## src/rtl/decoder_pkg.sv

```systemverilog
// Shared types and helpers for the streaming 3-to-8 decoder.
package decoder_pkg;

   localparam int unsigned DEC_IN_W  = 3;
   localparam int unsigned DEC_OUT_W = 1 << DEC_IN_W;

   typedef enum logic [1:0] {
      EMPTY = 2'd0,
      ONE   = 2'd1,
      FULL  = 2'd2
   } buf_state_e;

   function automatic logic [DEC_OUT_W-1:0] onehot_of(input logic [DEC_IN_W-1:0] code);
      return DEC_OUT_W'(1) << code;
   endfunction

endpackage

```

## src/rtl/decoder3to8_stream_if.sv

```systemverilog
// Code-in / one-hot-out stream bundle for decoder3to8_stream.
interface decoder3to8_stream_if
   import decoder_pkg::*;
#(
   parameter int unsigned IN_W = DEC_IN_W
) ();

   localparam int unsigned OUT_W = 1 << IN_W;

   logic             in_valid;
   logic             in_ready;
   logic [IN_W-1:0]  in_code;
   logic             out_valid;
   logic             out_ready;
   logic [OUT_W-1:0] out_onehot;

   modport master (
      output in_valid, in_code, out_ready,
      input  in_ready, out_valid, out_onehot
   );

   modport slave (
      input  in_valid, in_code, out_ready,
      output in_ready, out_valid, out_onehot
   );

endinterface

```

## src/rtl/dec_skid_buf2.sv

```systemverilog
// Generic 2-entry skid buffer; in_ready depends only on state, never on out_ready.
module dec_skid_buf2
   import decoder_pkg::*;
#(
   parameter int unsigned W = 8
) (
   input  logic         clk,
   input  logic         rst,
   input  logic         in_valid,
   output logic         in_ready,
   input  logic [W-1:0] in_data,
   output logic         out_valid,
   input  logic         out_ready,
   output logic [W-1:0] out_data,
   output logic [1:0]   occupancy
);

   buf_state_e   state, state_nxt;
   logic [W-1:0] head, tail;
   logic         push, pop;

   assign push     = in_valid & in_ready;
   assign pop      = out_valid & out_ready;
   assign out_data = head;

   always_ff @(posedge clk or posedge rst) begin
      if (rst) state <= EMPTY;
      else     state <= state_nxt;
   end

   always_comb begin
      state_nxt = state;
      case (state)
         EMPTY:   if (push) state_nxt = ONE;
         ONE: begin
            if (push && !pop)      state_nxt = FULL;
            else if (pop && !push) state_nxt = EMPTY;
         end
         FULL:    if (pop) state_nxt = ONE;
         default: state_nxt = EMPTY;
      endcase
   end

   always_comb begin
      in_ready  = (state != FULL);
      out_valid = (state != EMPTY);
      occupancy = 2'(state);
   end

   // Head is zeroed when the buffer drains so the idle output value needs no extra mux.
   always_ff @(posedge clk or posedge rst) begin
      if (rst) begin
         head <= '0;
         tail <= '0;
      end else begin
         case (state)
            EMPTY: if (push) head <= in_data;
            ONE: begin
               if (push && pop) head <= in_data;
               else if (push)   tail <= in_data;
               else if (pop)    head <= '0;
            end
            FULL: if (pop) begin
               head <= tail;
               tail <= '0;
            end
            default: begin
               head <= '0;
               tail <= '0;
            end
         endcase
      end
   end

endmodule

```

## src/rtl/decoder3to8_stream.sv

```systemverilog
// Streaming registered 3-to-8 decoder with sticky seen mask.
// Optional input parity check enabled by defining DECODER3TO8_STREAM_PARITY_EN.
module decoder3to8_stream
   import decoder_pkg::*;
#(
   parameter int unsigned IN_W       = DEC_IN_W,
   parameter bit          ACTIVE_LOW = 1'b0
) (
   input  logic                   clk,
   input  logic                   rst,
   decoder3to8_stream_if.slave    bus,
   input  logic                   seen_clr,
   output logic [(1<<IN_W)-1:0]   seen_mask,
   output logic [1:0]             occupancy
`ifdef DECODER3TO8_STREAM_PARITY_EN
   ,
   input  logic                   in_parity,
   output logic                   parity_err
`endif
);

   localparam int unsigned OUT_W = 1 << IN_W;

   logic [OUT_W-1:0] dec_onehot;
   logic [OUT_W-1:0] head_onehot;
   logic             parity_ok;
   logic             buf_in_valid;
   logic             buf_in_ready;
   logic             buf_out_valid;
   logic             out_xfer;

   generate
      if (IN_W == DEC_IN_W) begin : g_pkg_dec
         assign dec_onehot = OUT_W'(onehot_of(DEC_IN_W'(bus.in_code)));
      end else begin : g_gen_dec
         assign dec_onehot = {{(OUT_W-1){1'b0}}, 1'b1} << bus.in_code;
      end
   endgenerate

`ifdef DECODER3TO8_STREAM_PARITY_EN
   // Bad-parity codes still complete the handshake but are never enqueued.
   assign parity_ok = ~(^{bus.in_code, in_parity});

   always_ff @(posedge clk or posedge rst) begin
      if (rst) parity_err <= 1'b0;
      else     parity_err <= bus.in_valid & buf_in_ready & ~parity_ok;
   end
`else
   assign parity_ok = 1'b1;
`endif

   assign buf_in_valid = bus.in_valid & parity_ok;

   dec_skid_buf2 #(.W(OUT_W)) u_buf (
      .clk       (clk),
      .rst       (rst),
      .in_valid  (buf_in_valid),
      .in_ready  (buf_in_ready),
      .in_data   (dec_onehot),
      .out_valid (buf_out_valid),
      .out_ready (bus.out_ready),
      .out_data  (head_onehot),
      .occupancy (occupancy)
   );

   assign bus.in_ready   = buf_in_ready;
   assign bus.out_valid  = buf_out_valid;
   assign bus.out_onehot = ACTIVE_LOW ? ~head_onehot : head_onehot;
   assign out_xfer       = buf_out_valid & bus.out_ready;

   // A coincident clear still keeps the bit being delivered this cycle.
   always_ff @(posedge clk or posedge rst) begin
      if (rst)           seen_mask <= '0;
      else if (out_xfer) seen_mask <= (seen_clr ? '0 : seen_mask) | head_onehot;
      else if (seen_clr) seen_mask <= '0;
   end

endmodule

```

## src/flat_wrapper.sv

```systemverilog
// flat-port wrapper written by rule: the top's interface ports become plain ports
module decoder3to8_stream_flat import decoder_pkg::*;
#(
   parameter int unsigned IN_W       = DEC_IN_W,
   parameter bit          ACTIVE_LOW = 1'b0
)
  (clk, rst, seen_clr, seen_mask, occupancy, bus_in_valid, bus_in_code, bus_out_ready, bus_in_ready, bus_out_valid, bus_out_onehot);
  decoder3to8_stream_if #(.IN_W(IN_W)) bus_i ();
  input  logic clk;
  input  logic rst;
  input  logic seen_clr;
  output logic [(1<<IN_W)-1:0] seen_mask;
  output logic [1:0] occupancy;
  input wire logic [$bits(bus_i.in_valid)-1:0] bus_in_valid;
  input wire logic [$bits(bus_i.in_code)-1:0] bus_in_code;
  input wire logic [$bits(bus_i.out_ready)-1:0] bus_out_ready;
  output wire logic [$bits(bus_i.in_ready)-1:0] bus_in_ready;
  output wire logic [$bits(bus_i.out_valid)-1:0] bus_out_valid;
  output wire logic [$bits(bus_i.out_onehot)-1:0] bus_out_onehot;
  assign bus_i.in_valid = bus_in_valid;
  assign bus_i.in_code = bus_in_code;
  assign bus_i.out_ready = bus_out_ready;
  assign bus_in_ready = bus_i.in_ready;
  assign bus_out_valid = bus_i.out_valid;
  assign bus_out_onehot = bus_i.out_onehot;
  decoder3to8_stream #(.IN_W(IN_W), .ACTIVE_LOW(ACTIVE_LOW)) u_core (.clk(clk), .rst(rst), .bus(bus_i), .seen_clr(seen_clr), .seen_mask(seen_mask), .occupancy(occupancy));
endmodule
```

## config.mk

```make
export PLATFORM = ihp-sg13g2
export DESIGN_NAME = decoder3to8_stream_flat
export DESIGN_NICKNAME = d
export VERILOG_FILES = /design/src/rtl/decoder_pkg.sv /design/src/rtl/decoder3to8_stream_if.sv /design/src/rtl/dec_skid_buf2.sv /design/src/rtl/decoder3to8_stream.sv /design/src/flat_wrapper.sv
export SDC_FILE = /design/constraint.sdc
export NUM_CORES = 1
export LEC_CHECK = 0
export ABC_AREA = 1
export BUFFER_PORTS_ARGS = -buffer_cell sg13g2_buf_1
export CAP_MARGIN = 10
export CORE_ASPECT_RATIO = 1.25
export CORE_MARGIN = 24
export CORE_UTILIZATION = 50
export DETAILED_ROUTE_END_ITERATION = 10
export GPL_ROUTABILITY_DRIVEN = 0
export PLACE_DENSITY = 0.77
export SETUP_SLACK_MARGIN = 0.1
export SYNTH_ARGS = -nofsm -noshare
export SYNTH_HDL_FRONTEND = slang
export SYNTH_HIERARCHICAL = 1
export SYNTH_SLANG_ARGS = --single-unit
```

## constraint.sdc

```tcl
create_clock -name clk -period 0.8 [get_ports clk]
set_input_delay 0 -clock clk [delete_from_list [all_inputs] [get_ports clk]]
set_output_delay 0 -clock clk [all_outputs]
set_load 0.05 [all_outputs]
```

**Yosys cells after proc, flatten, opt, wreduce, memory -nomap -nowiden**

Cells that the tools add are included.

- Register bits: 26
- Input port bits: 8
- Output and inout bits: 20
- Word-level logic and storage cells: 44

- Equality and inequality tests: 10
- Shift-type cells: 1
- Mux-type cells: 15
- Bitwise gates (word level): 4
- Reduce and logical (&&, ||, !) cells: 10

Operators with widths:

| operator | number |
|---|---|
| $mux 8 | 8 |
| $pmux 8 s3 | 2 |
| $ne 2x2->1 const B | 5 |
| $ne 3x3->1 const B | 3 |
| $mux 2 | 4 |
| $or 8x8->8 | 1 |
| $reduce_and 4->1 | 2 |
| $shl 1x3->8 const A | 1 |
| $pmux 2 s3 | 1 |
| $logic_and 1x1->1 | 3 |
| $reduce_and 3->1 | 1 |
| $and 1x1->1 | 2 |
| $eq 2x1->1 const B | 1 |
| $eq 2x2->1 const B | 1 |
| $logic_not 1->1 | 2 |
| $logic_not 2->1 | 1 |
| $reduce_bool 2->1 | 1 |
| $not 1->1 | 1 |

**Depth between registers and ports, before layout**

Gate-level depths: netlist of the first run.

- Depth in word-level cells: 7
- Mapped depth: 8

**Cells and area by module**

The synthesis of the first run kept the hierarchy.

By module, submodules not included:

| module | instances | cells an instance | area each (um^2) | seq. area each (um^2) |
|---|---|---|---|---|
| dec_skid_buf2 | 1 | 124 | 1740.0 | 881.8 |
| decoder3to8_stream | 1 | 45 | 753.0 | 391.9 |

**Worst setup path after synthesis of the first run**

Ideal clock, no wire load.

- Kind: register -> register
- From: reg u_core.u_buf.state[1], in the netlist u_core/u_buf/occupancy[1]
- To: reg u_core.u_buf.head[0], in the netlist u_core/u_buf/out_data[0]
- Arrival time: 969 ps
- Path slack: -287 ps
- Stages on the path, launching flop included: 7
- Path buffers: 0
- Period minus slack after synthesis: 1087 ps
- Cell sequence: dfrbpq_1 > nand2_2 > inv_2 > nand2_1 > o21ai_1 > nand2_1 > nand2_1

- Word-level cells in the longest chain between the ends: 5
- Elaborated cells on any way between the ends: 15
- Classes of those cells: eq/ne (7); mux (2); bitwise (2); reduce/logical (4)

RTL lines:

| item | line | source |
|---|---|---|
| start: declaration | dec_skid_buf2.sv:18 | `buf_state_e state, state_nxt;` |
| start signal: assignment | dec_skid_buf2.sv:28 | `else state <= state_nxt;` |
| $ne 2x2->1 (*) | dec_skid_buf2.sv:45 | `in_ready = (state != FULL);` |
| named net bus_in_ready | flat_wrapper.sv:17 | `output wire logic [$bits(bus_i.in_ready)-1:0] bus_in_ready;` |
| $and 1x1->1 (*) | dec_skid_buf2.sv:22 | `assign push = in_valid & in_ready;` |
| $logic_and 1x1->1 | dec_skid_buf2.sv:59 | `if (push && pop) head <= in_data;` |
| $ne 3x3->1 (no source line) / $mux 8 (equally long branches) | - |  |
| $reduce_and 4->1 (no source line) / $pmux 8 s3 (equally long branches) | - |  |
| end signal: assignment | dec_skid_buf2.sv:57 | `EMPTY: if (push) head <= in_data;` |
| end signal: assignment | dec_skid_buf2.sv:59 |  |
| end signal: assignment | dec_skid_buf2.sv:64 | `head <= tail;` |
| end: declaration | dec_skid_buf2.sv:19 | `logic [W-1:0] head, tail;` |

Mark *: on every way through the listed nets, which the timed path passes. The rest lies on a longest branch.
A chain may end at the register's enable or synchronous reset.

**Worst setup path in the final report of the first run**

- From: reg u_core.u_buf.state[0], in the netlist u_core/u_buf/occupancy[0]
- To: reg u_core.u_buf.head[5], in the netlist u_core/u_buf/out_data[5]

- Word-level cells in the longest chain between the ends: 5
- Elaborated cells on any way between the ends: 15
- Classes of those cells: eq/ne (7); mux (2); bitwise (2); reduce/logical (4)

RTL lines:

| item | line |
|---|---|
| $ne 2x2->1 / $reduce_bool 2->1 (equally long branches) | dec_skid_buf2.sv:45, dec_skid_buf2.sv:46 |
| $and 1x1->1 (on tied branches) | dec_skid_buf2.sv:22, dec_skid_buf2.sv:23 |
| $logic_and 1x1->1 | dec_skid_buf2.sv:59 |
| $ne 3x3->1 (no source line) / $mux 8 (equally long branches) | - |
| $reduce_and 4->1 (no source line) / $pmux 8 s3 (equally long branches) | - |

Parallel ways exist; a longest one is shown, timed or not.

==> results of run 1 <==
-- stage by stage --
stage	instances	power [uW]	area (um^2)	hold WS, ps
floorplan	169	3090	2550	103
global placement	203	3410	2830	235
detailed placement	203	3450	2830	243
CTS	218	4330	3110	36.9
global route	221	4660	3190	41.4
finish	221	4460	3190	43.5
-- flip-flops by register name, indices dropped and copies added, names as in the netlist --
signal / count
u_core/u_buf/out_data: 8
u_core/u_buf/tail: 8
u_core/seen_mask: 8
u_core/u_buf/occupancy: 2
-- worst register-to-register path, stage delays in order (launching register included) --
cell      delay (ps)
dfrbpq_2         220
buf_8             90
inv_8             30
nor2_2            40
nand2b_2          40
nand3_1          130
buf_8            130
nand2_1           40
nand2_1           50
-- Yosys cell counts (all sizes together) --
cell type	instances
nor3	10
and2	1
nor2b	1
buf	2
o21ai	15
dfrbpq	26
nand2	70
nand2b	2
nand3	9
inv	20
a21oi	1
nor2	12
-- final timing paths --
check                                                 startpoint                                    to  cells past startpoint
max                        u_core/u_buf/occupancy[0]$_DFFE_PP0P_  u_core/u_buf/out_data[5]$_DFFE_PP0P_                      8
min                                                     seen_clr         u_core/seen_mask[6]$_DFF_PP0_                      4
max reg2reg                u_core/u_buf/occupancy[0]$_DFFE_PP0P_  u_core/u_buf/out_data[5]$_DFFE_PP0P_                      8
min reg2reg                        u_core/seen_mask[4]$_DFF_PP0_         u_core/seen_mask[4]$_DFF_PP0_                      2
max in group asynchronous                                    rst      u_core/u_buf/tail[5]$_DFFE_PP0P_                      3
min in group asynchronous                                    rst  u_core/u_buf/out_data[4]$_DFFE_PP0P_                      2
-- layout make-up --
type	count	area share [%]
sequential	26	40.0
inverter	20	5.18
clock inverter	2	0.341
clock buffer	6	2.50
multi-input combinational	121	35.2
timing repair buffer	46	16.8
-- routing by layer --
metal	vias to the layer above	wire, um
Metal1	653	-
Metal2	544	2770
Metal3	36	2010
Metal4	0	183
Metal5	-	0
-- timing repair --
action / 4_1_cts / 5_1_grt
setup endpoints to repair: 27 / 30
setup buffers: 7 / 3
pin swaps: 7 / 11
resized for setup: 18 / 14
cloned: 0 / 0
-- report_power, final --
group | switching, uW | internal [uW] | total, uW
Combinational | 1030 | 706 | 1730
Sequential | 118 | 2090 | 2210
Clock | 266 | 252 | 519
-- cell families after synthesis --
group | after synthesis | share of synthesized area, %
AOI/OAI and AO/OA | 16 | 6.04
buffers and inverters | 22 | 6.77
DFF | 26 | 51.1
and+or+nand+nor | 105 | 36.1
==> summary.md, run 1 <==
| Metric | Value |
|---|---|
| Ratio of cells with drive above 1 in the final layout | `32.1%` |
| Part of the cycle the worst path needs | `109%` |
| Relative slew slack | `90.8%` |
| Core Util, Final | `67.1%` |
| Critical path data arrival time | `~960 ps` |
| Metal4 Track Usage GR | `0.342%` |
| Via count | `approximately 1,200` |
| Achievable Freq | `between 1000 and 1500 MHz` |
| Pleak | `between 0.1 and 0.15 uW` |
| DR pass1 iterations | `4` |
| Setup TNS | `-973 ps` |
| Initial antenna violation count | `0` |
| Max incr delay on CP | `about 220 ps` |
| Post-route setup slack | `-75.6 ps` |
| Biggest area consumer among synthesized cells | `dfrbpq_1` |
| Period minus WS final | `between 800 and 900 ps` |
| Clock tree from TritonCTS | `done` |
| Total Nets Final | `228` |
| CTS buffer count | `5` |
| CP Launch Type | `flip-flop` |
| FILL cells | `roughly 230` |
| Synthesized cell area | `2490 um^2` |
| Worst hold path type | `in2reg` |
| Syn_nets | `roughly 180` |
| Max cap viols | `0` |
| Post-route ant nets | `0` |
| Initial Util | `between 50% and 60%` |
| Status | `complete, but fails checks` |
| Worst IR Drop VDD | `between 15,000 and 20,000 uV` |
| Clock Latency Late Sink | `roughly 190 ps` |
| Crit path buffers/inverters | `3` |
| Register area | `around 1300 um^2` |
| Endpoints failing setup | `20` |
| Die Wd | `around 110 um` |
| Vias in the first global route | `1,263` |
| Detail Placement HPWL | `roughly 3700 um` |
| ANT cells | `0` |
| Die footprint | `approximately 14,000 um^2` |
| Drt drc | `0` |
| CTS sink cnt | `26` |
| Synth top area share | `just over 50%` |
| IO buf count | `27` |
| IO Pins | `28` |
| Routed WL per cell | `22.4 um` |
| GRT Total Usage | `4.92%` |
| Pin count of the biggest net entering global routing | `9` |
| Post-synthesis sequential area ratio | `51.1%` |
| Clk_skew | `about 4.5 ps` |
| Vias per std cell | `roughly 5.6` |
| Total wire length | `4960 um` |
| Most frequent cells in the layout | `nand2_1 (51), buf_1 (31), dfrbpq_1 (24)` |
| Syn_area_per_cell | `between 10 and 15 um^2` |
| Most common cell after layout, fill and taps aside | `nand2_1` |
| Hold Vio Cnt, Final | `0` |
| Crit-path cells | `buf_8 -> inv_8 -> nor2_2 -> nand2b_2 -> nand3_1 -> buf_8 -> nand2_1 -> nand2_1` |
| Die Span Y | `between 100 and 150 um` |
| Crit path max-delay family | `simple AND/OR/NAND/NOR gates` |
| First-pass GRT wire length | `roughly 7600 um` |
| Synth unique cells | `19` |
| GR Layer Usage Metal2 | `between 10 and 15%` |
| Clock Path Buffers | `2` |
| Slowest-stage cell, CP | `dfrbpq_2` |
| Slew @ Worst Pin | `approximately 230 ps` |
| Htree depth | `2` |
| Num rows | `20` |
| Top fanout value on the critical path | `8` |
| Yosys reg bits | `26` |
| Slew Limit Fails | `0` |
| Pins over their fanout limit | `0` |
| Clock root cell | `buf_4` |
| Crit Path Category | `reg2reg` |
| Area used by multi-input combinational logic | `between 1000 and 1500 um^2` |
| Total core area | `around 4800 um^2` |
| Pwr/cell area | `between 1000 and 1500 nW/um^2` |
| Synth Instances | `169` |
| Yosys warns | `5` |
| Top post-synthesis cells by area | `dfrbpq_1 (51%), nand2_1 (19%), o21ai_1 (5.5%), nor3_2 (4.6%), nand3_1 (3.3%)` |
| R2R setup slack | `-80 ps` |
| Global route overflow | `0` |
| CTS clk-pin slew, worst paths | `50 ps` |
| Hold_buf cts | `0` |
| Setup crit end kind | `flip-flop` |
| Layout area overhead | `27.9%` |
| Failing checks | `negative setup slack` |
| 1st-iter DRT viols | `79` |
| Routing usage on Metal3 | `under 10%` |
| RSZ-0062 raised after global routing | `true` |
| Top Usage Layer GRT | `Metal2` |
| Worst Path Required | `roughly 880 ps` |
| DP Worst Slack | `-76.5 ps` |
| # Taps | `0` |
(Power assumes the default switching activity.)
==> run 2, diff against run 1 <==
Settings changed: CORE_ASPECT_RATIO 1.25 to default, CORE_UTILIZATION 50 to 55, PLACE_DENSITY 0.77 to 0.81.
Clock period 0.8 ns to 0.9 ns, I/O delays scaled along.
==> summary.md, run 2 (synthesis gave the netlist of run 1 again) <==
| Metric | Value |
|---|---|
| Status | `complete, no violations` |
| Ratio of cells with drive above 1 in the final layout | `27.2% (-4.9 points)` |
| Num rows | `17 (-15%)` |
| CTS sink cnt | `26 (unchanged)` |
| FILL cells | `219 (-5.6%)` |
| Drt drc | `0 (unchanged)` |
| Total wire length | `4790 um (-3.5%)` |
| Initial Util | `57.7% (+5.3 points)` |
| Clock root cell | `buf_2` |
| Pin count of the biggest net entering global routing | `9 (unchanged)` |
| CTS buffer count | `5 (unchanged)` |
| Pins over their fanout limit | `0 (unchanged)` |
| Design Power | `3640 uW (-18%)` |
| Design area | `3030 um^2 (-5.1%)` |
| 1st-iter DRT viols | `85 (+7.6%)` |
| Achievable Freq | `1180 MHz (+2.9%)` |
| Period minus WS final | `851 ps (-24.7 ps)` |
| Most common cell after layout, fill and taps aside | `nand2_1` |
| IO Pins | `28 (unchanged)` |
| CTS clk-pin slew, worst paths | `90 ps (+40 ps)` |
| Part of the cycle the worst path needs | `94.5% (-15 points)` |
| Most frequent cells in the layout | `nand2_1 (57), buf_1 (32), dfrbpq_1 (24)` |
| Endpoints failing setup | `0 (-100%)` |
| Die footprint | `13,300 um^2 (-5.7%)` |
| ANT cells | `0 (unchanged)` |
| Clock Path Buffers | `2 (unchanged)` |
| Sw Ratio | `32.2% (+0.54 points)` |
| Relative slew slack | `90.6% (-0.25 points)` |
| Hold_buf cts | `0 (unchanged)` |
| Top fanout value on the critical path | `7 (-1)` |
| Global route overflow | `0 (unchanged)` |
| Clock Latency Late Sink | `210 ps (+20 ps)` |
| Slew @ Worst Pin | `236 ps (+6.29 ps)` |
| Pwr/cell area | `1200 nW/um^2 (-14%)` |
| Vias per std cell | `5.75 (+3.0%)` |
| Area used by multi-input combinational logic | `1100 um^2 (-2.3%)` |
| Worst hold path type | `in2reg` |
| Total Nets Final | `224 (-1.8%)` |
| Clock network power share | `10.1% (-1.5 points)` |
| Routed WL per cell | `22.1 um (-1.7%)` |
| Gate power share | `36.3% (-2.5 points)` |
| Worst IR Drop VDD | `8420 uV (-45%)` |
| IO buf count | `27 (unchanged)` |
| Pleak | `0.0966 uW (-19%)` |
| First-pass GRT wire length | `7660 um (+0.75%)` |
| Register area | `1280 um^2 (unchanged)` |
| Die Wd | `115 um (+3.8%)` |
| Placed Area | `2710 um^2 (-4.0%)` |
| Post-route ant nets | `0 (unchanged)` |
| Htree depth | `2 (unchanged)` |
| Vias in the first global route | `1,212 (-4.0%)` |
| Slew Limit Fails | `0 (unchanged)` |
| Max cap viols | `0 (unchanged)` |
| Net Sw Power | `1170 uW (-17%)` |
| GRT Total Usage | `5.00% (+0.088 points)` |
| Worst Path Required | `980 ps (+100 ps)` |
| CP Launch Type | `flip-flop` |
| Clock tree from TritonCTS | `done` |
| Initial antenna violation count | `0 (unchanged)` |
| Via count | `1,247 (+1.1%)` |
| DR pass1 iterations | `4 (unchanged)` |
| Crit Path Category | `reg2reg` |
| Hold Vio Cnt, Final | `0 (unchanged)` |
| Clk_skew | `15.3 ps (+10.8 ps)` |
| Die Span Y | `115 um (-9.2%)` |
| Internal Power | `2470 uW (-19%)` |
| Post-route setup slack | `49.1 ps (+125 ps)` |
| RSZ-0062 raised after global routing | `true` |
| # Taps | `0 (unchanged)` |
| DP Worst Slack | `12.1 ps (+88.7 ps)` |
| Critical path data arrival time | `940 ps (-20 ps)` |
| Setup crit end kind | `flip-flop` |
| Total core area | `4320 um^2 (-9.2%)` |
| Layout area overhead | `21.4%` |
| Sequential group share of total power | `53.6% (+4.1 points)` |
| Detail Placement HPWL | `3550 um (-4.7%)` |
run 2: through the flow:
step | util, % | instances | hold slack [ps] | setup TNS (ps)
final | 70.1 | 217 | 36.0 | 0
after CTS | 66.6 | 214 | 32.0 | 0
after detailed placement | 62.9 | 199 | 249 | 0
after global routing | 70.1 | 217 | 26.3 | -70.9
after floorplan | - | 169 | 103 | 0
after global placement | 62.9 | 199 | 236 | 0
run 2: final timing paths:
kind / slack, ps / depth (start not counted) / start / endpoint
worst max register to register: 50 / 7 / u_core/u_buf/occupancy[1]$_DFFE_PP0P_ / u_core/u_buf/out_data[1]$_DFFE_PP0P_
min in group asynchronous: 50 / 2 / rst / u_core/u_buf/occupancy[0]$_DFFE_PP0P_
worst min register to register: 300 / 2 / u_core/seen_mask[0]$_DFF_PP0_ / u_core/seen_mask[0]$_DFF_PP0_
worst min-delay path: 40 / 4 / seen_clr / u_core/seen_mask[0]$_DFF_PP0_
max in group asynchronous: 540 / 3 / rst / u_core/u_buf/tail[5]$_DFFE_PP0P_
worst max-delay path: 50 / 7 / u_core/u_buf/occupancy[1]$_DFFE_PP0P_ / u_core/u_buf/out_data[1]$_DFFE_PP0P_
run 2: critical path, cell delays in order (launching register included):
cell      delay [ps]
dfrbpq_2         240
buf_2             90
nand2_2           90
inv_4             60
nand2_1           50
o21ai_1           60
nand2_2           90
nand2_2           40
run 2: final cells by class:
| cell class | count | share of cell area [%] |
|---|---|---|
| sequential | 26 | 42.2 |
| multi-input combinational | 121 | 36.2 |
| timing repair buffer | 42 | 14.4 |
| inverter | 20 | 5.10 |
| clock buffer | 6 | 1.74 |
| clock inverter | 2 | 0.360 |
run 2: timing repair:
action | in CTS | in global routing
setup buffers | 7 | 3
pin swaps | 12 | 7
endpoints found under the setup margin | 17 | 21
cloned | 0 | 0
resized for setup | 8 | 20
run 2: power by group through the flow:
stage | Combinational [uW] | Clock [uW] | Sequential (uW)
2_1_floorplan | 487 | 0 | 2240
3_3_place_gp | 945 | 0 | 1990
3_5_place_dp | 967 | 0 | 2000
4_1_cts | 1110 | 381 | 1950
5_1_grt | 1420 | 423 | 1970
6_report | 1320 | 369 | 1950
run 2: per-layer routing:
layer / part of all wire, % / track usage [%] / wire length [um]
Metal3: 40 / 7.21 / 1940
Metal2: 55 / 13.6 / 2640
Metal4: 4.3 / 0 / 205
Metal5: 0 / 0 / 0
==> run 3, diff against run 2 <==
Clock period 0.9 ns to 0.8 ns, I/O delays scaled along.
==> summary.md, run 3 (synthesis gave the netlist of run 1 again) <==
| Metric | Value |
|---|---|
| WL Metal4 | `237 um (+16%)` |
| Routed WL per cell | `22.5 um (+2.1%)` |
| CTS buffer count | `5 (unchanged)` |
| GRT Total Usage | `5.17% (+0.16 points)` |
| Setup crit end kind | `flip-flop` |
| Design area | `3180 um^2 (+5.2%)` |
| Via count | `1,280 (+2.6%)` |
| Gate power share | `39.5% (+3.2 points)` |
| Slew @ Worst Pin | `228 ps (-7.90 ps)` |
| Relative slew slack | `90.9% (+0.31 points)` |
| Period minus WS final | `877 ps (+25.7 ps)` |
| Sequential group share of total power | `50.7% (-2.9 points)` |
| Clk_skew | `15.8 ps (+0.419 ps)` |
| Net Sw Power | `1410 uW (+20%)` |
| Clock root cell | `buf_2` |
| Worst hold path type | `in2reg` |
| Most common cell after layout, fill and taps aside | `nand2_1` |
| Achievable Freq | `1140 MHz (-2.9%)` |
| DP Worst Slack | `-53.9 ps (-66.0 ps)` |
| Die footprint | `13,300 um^2 (unchanged)` |
| Most frequent cells in the layout | `nand2_1 (51), buf_1 (28), dfrbpq_1 (24)` |
| Clock Path Buffers | `2 (unchanged)` |
| Top fanout value on the critical path | `8 (+1)` |
| IO buf count | `27 (unchanged)` |
| Die Span Y | `115 um (unchanged)` |
| Sw Ratio | `32.5% (+0.36 points)` |
| CTS sink cnt | `26 (unchanged)` |
| 1st-iter DRT viols | `137 (+61%)` |
| Crit Path Category | `reg2reg` |
| Vias in the first global route | `1,233 (+1.7%)` |
| Slew Limit Fails | `0 (unchanged)` |
| First-pass GRT wire length | `7890 um (+3.0%)` |
| Placed cell count | `206 (+3.5%)` |
| Most used cell, CP | `nand2_1` |
| Num rows | `17 (unchanged)` |
| Post-route ant nets | `0 (unchanged)` |
| Global route overflow | `0 (unchanged)` |
| Worst IR Drop VDD | `12,300 uV (+46%)` |
| Total Nets Final | `231 (+3.1%)` |
| Detail Placement HPWL | `3570 um (+0.59%)` |
| Drt drc | `0 (unchanged)` |
| Slowest-stage cell, CP | `dfrbpq_2` |
| Vias per std cell | `5.71 (-0.56%)` |
| Die Wd | `115 um (unchanged)` |
| Clock Latency Late Sink | `210 ps (about the same)` |
| Crit path buffers/inverters | `2 (unchanged)` |
| Part of the cycle the worst path needs | `110% (+15 points)` |
| Worst Path Required | `890 ps (-90 ps)` |
| Placed Area | `2830 um^2 (+4.4%)` |
| Htree depth | `2 (unchanged)` |
| Pins over their fanout limit | `0 (unchanged)` |
| Internal Power | `2930 uW (+18%)` |
| Initial Util | `57.7% (unchanged)` |
| Crit-path cells | `buf_8 -> nor2_2 -> nand2b_2 -> nand3_1 -> buf_4 -> nand2_1 -> nand2_1` |
| Clock tree from TritonCTS | `done` |
| Metal2 WL | `2740 um (+3.7%)` |
| ANT cells | `0 (unchanged)` |
| Pin count of the biggest net entering global routing | `9 (unchanged)` |
| Layout area overhead | `27.7%` |
| CP Launch Type | `flip-flop` |
| Ratio of cells with drive above 1 in the final layout | `33.9% (+6.7 points)` |
| Initial antenna violation count | `0 (unchanged)` |
| Max incr delay on CP | `240 ps (about the same)` |
| Failing checks | `negative setup slack` |
| FILL cells | `199 (-9.1%)` |
| Max cap viols | `0 (unchanged)` |
| DR WL Metal3 | `2070 um (+6.7%)` |
| # Taps | `0 (unchanged)` |
| Endpoints failing setup | `18 (+18)` |
| Clock network power share | `9.8% (-0.3 points)` |
| Hold_buf cts | `0 (unchanged)` |
| Pleak | `0.0938 uW (-2.9%)` |
| Total core area | `4320 um^2 (unchanged)` |
| Pwr/cell area | `1360 nW/um^2 (+13%)` |
| Critical path data arrival time | `970 ps (+30 ps)` |
| IO Pins | `28 (unchanged)` |
| CTS clk-pin slew, worst paths | `90 ps (about the same)` |
| Hold Vio Cnt, Final | `0 (unchanged)` |
| Crit path max-delay family | `simple AND/OR/NAND/NOR gates` |
| Post-route setup slack | `-76.6 ps (-126 ps)` |
| Total wire length | `5050 um (+5.4%)` |
| DR pass1 iterations | `4 (unchanged)` |
| RSZ-0062 raised after global routing | `true` |
| Status | `complete, but fails checks` |
| Fin cells | `224 (+3.2%)` |
## run 3: changes by cell type in the layout (fill, tap and decap cells not counted), sizes merged
cell / change
buf: +7
## run 3: worst register-to-register path, stage by stage, from the launching register on
cell      delay [ps]
dfrbpq_2         240
buf_8             90
nor2_2            60
nand2b_2          70
nand3_1           70
buf_4            130
nand2_1           60
nand2_1           40
## run 3: per-stage QoR
step	power (uW)	hold slack, ps	utilization [%]	TNS (ps)
after floorplan	3090	103	-	-787
after global placement	3420	236	65.6	0
after detailed placement	3450	239	65.6	-365
after CTS	4120	19.0	71.1	-85.9
after global routing	4510	27.6	73.7	-1500
final	4340	35.7	73.7	-637
## run 3: layout make-up
type	count	area (um^2)	area share, %
clock buffer	6	52.6	1.65
clock inverter	2	10.9	0.342
inverter	20	158	4.96
multi-input combinational	121	1120	35.2
sequential	26	1280	40.1
timing repair buffer	49	564	17.7
## run 3: layer usage
layer	up-vias	part of all wire, %	GRT usage [%]
Metal4	0	4.7	0.137
Metal1	661	-	-
Metal3	39	41	7.29
Metal5	-	0	0
Metal2	580	54	14.1
## run 3: timing repair
action / 4_1_cts / 5_1_grt
resized for setup: 14 / 19
pin swaps: 10 / 8
setup buffers: 6 / 4
endpoints found under the setup margin: 29 / 36
## run 3: final timing paths
kind                                                       start                                    to  slack [ps]  cells after the start
max                        u_core/u_buf/occupancy[1]$_DFFE_PP0P_  u_core/u_buf/out_data[1]$_DFFE_PP0P_         -80                      7
min                                                     seen_clr         u_core/seen_mask[1]$_DFF_PP0_          40                      4
max reg2reg                u_core/u_buf/occupancy[1]$_DFFE_PP0P_  u_core/u_buf/out_data[1]$_DFFE_PP0P_         -80                      7
min reg2reg                        u_core/seen_mask[6]$_DFF_PP0_         u_core/seen_mask[6]$_DFF_PP0_         300                      2
max in group asynchronous                                    rst      u_core/u_buf/tail[0]$_DFFE_PP0P_         520                      3
min in group asynchronous                                    rst  u_core/u_buf/out_data[3]$_DFFE_PP0P_          90                      2
## run 3: power by group through the flow
stage                     clock, uW  combinational, uW  sequential [uW]
final                           423               1710             2200
after global routing            475               1820             2220
after CTS                       428               1500             2190
after detailed placement          0               1200             2250
after global placement            0               1180             2240
after floorplan                   0                565             2520
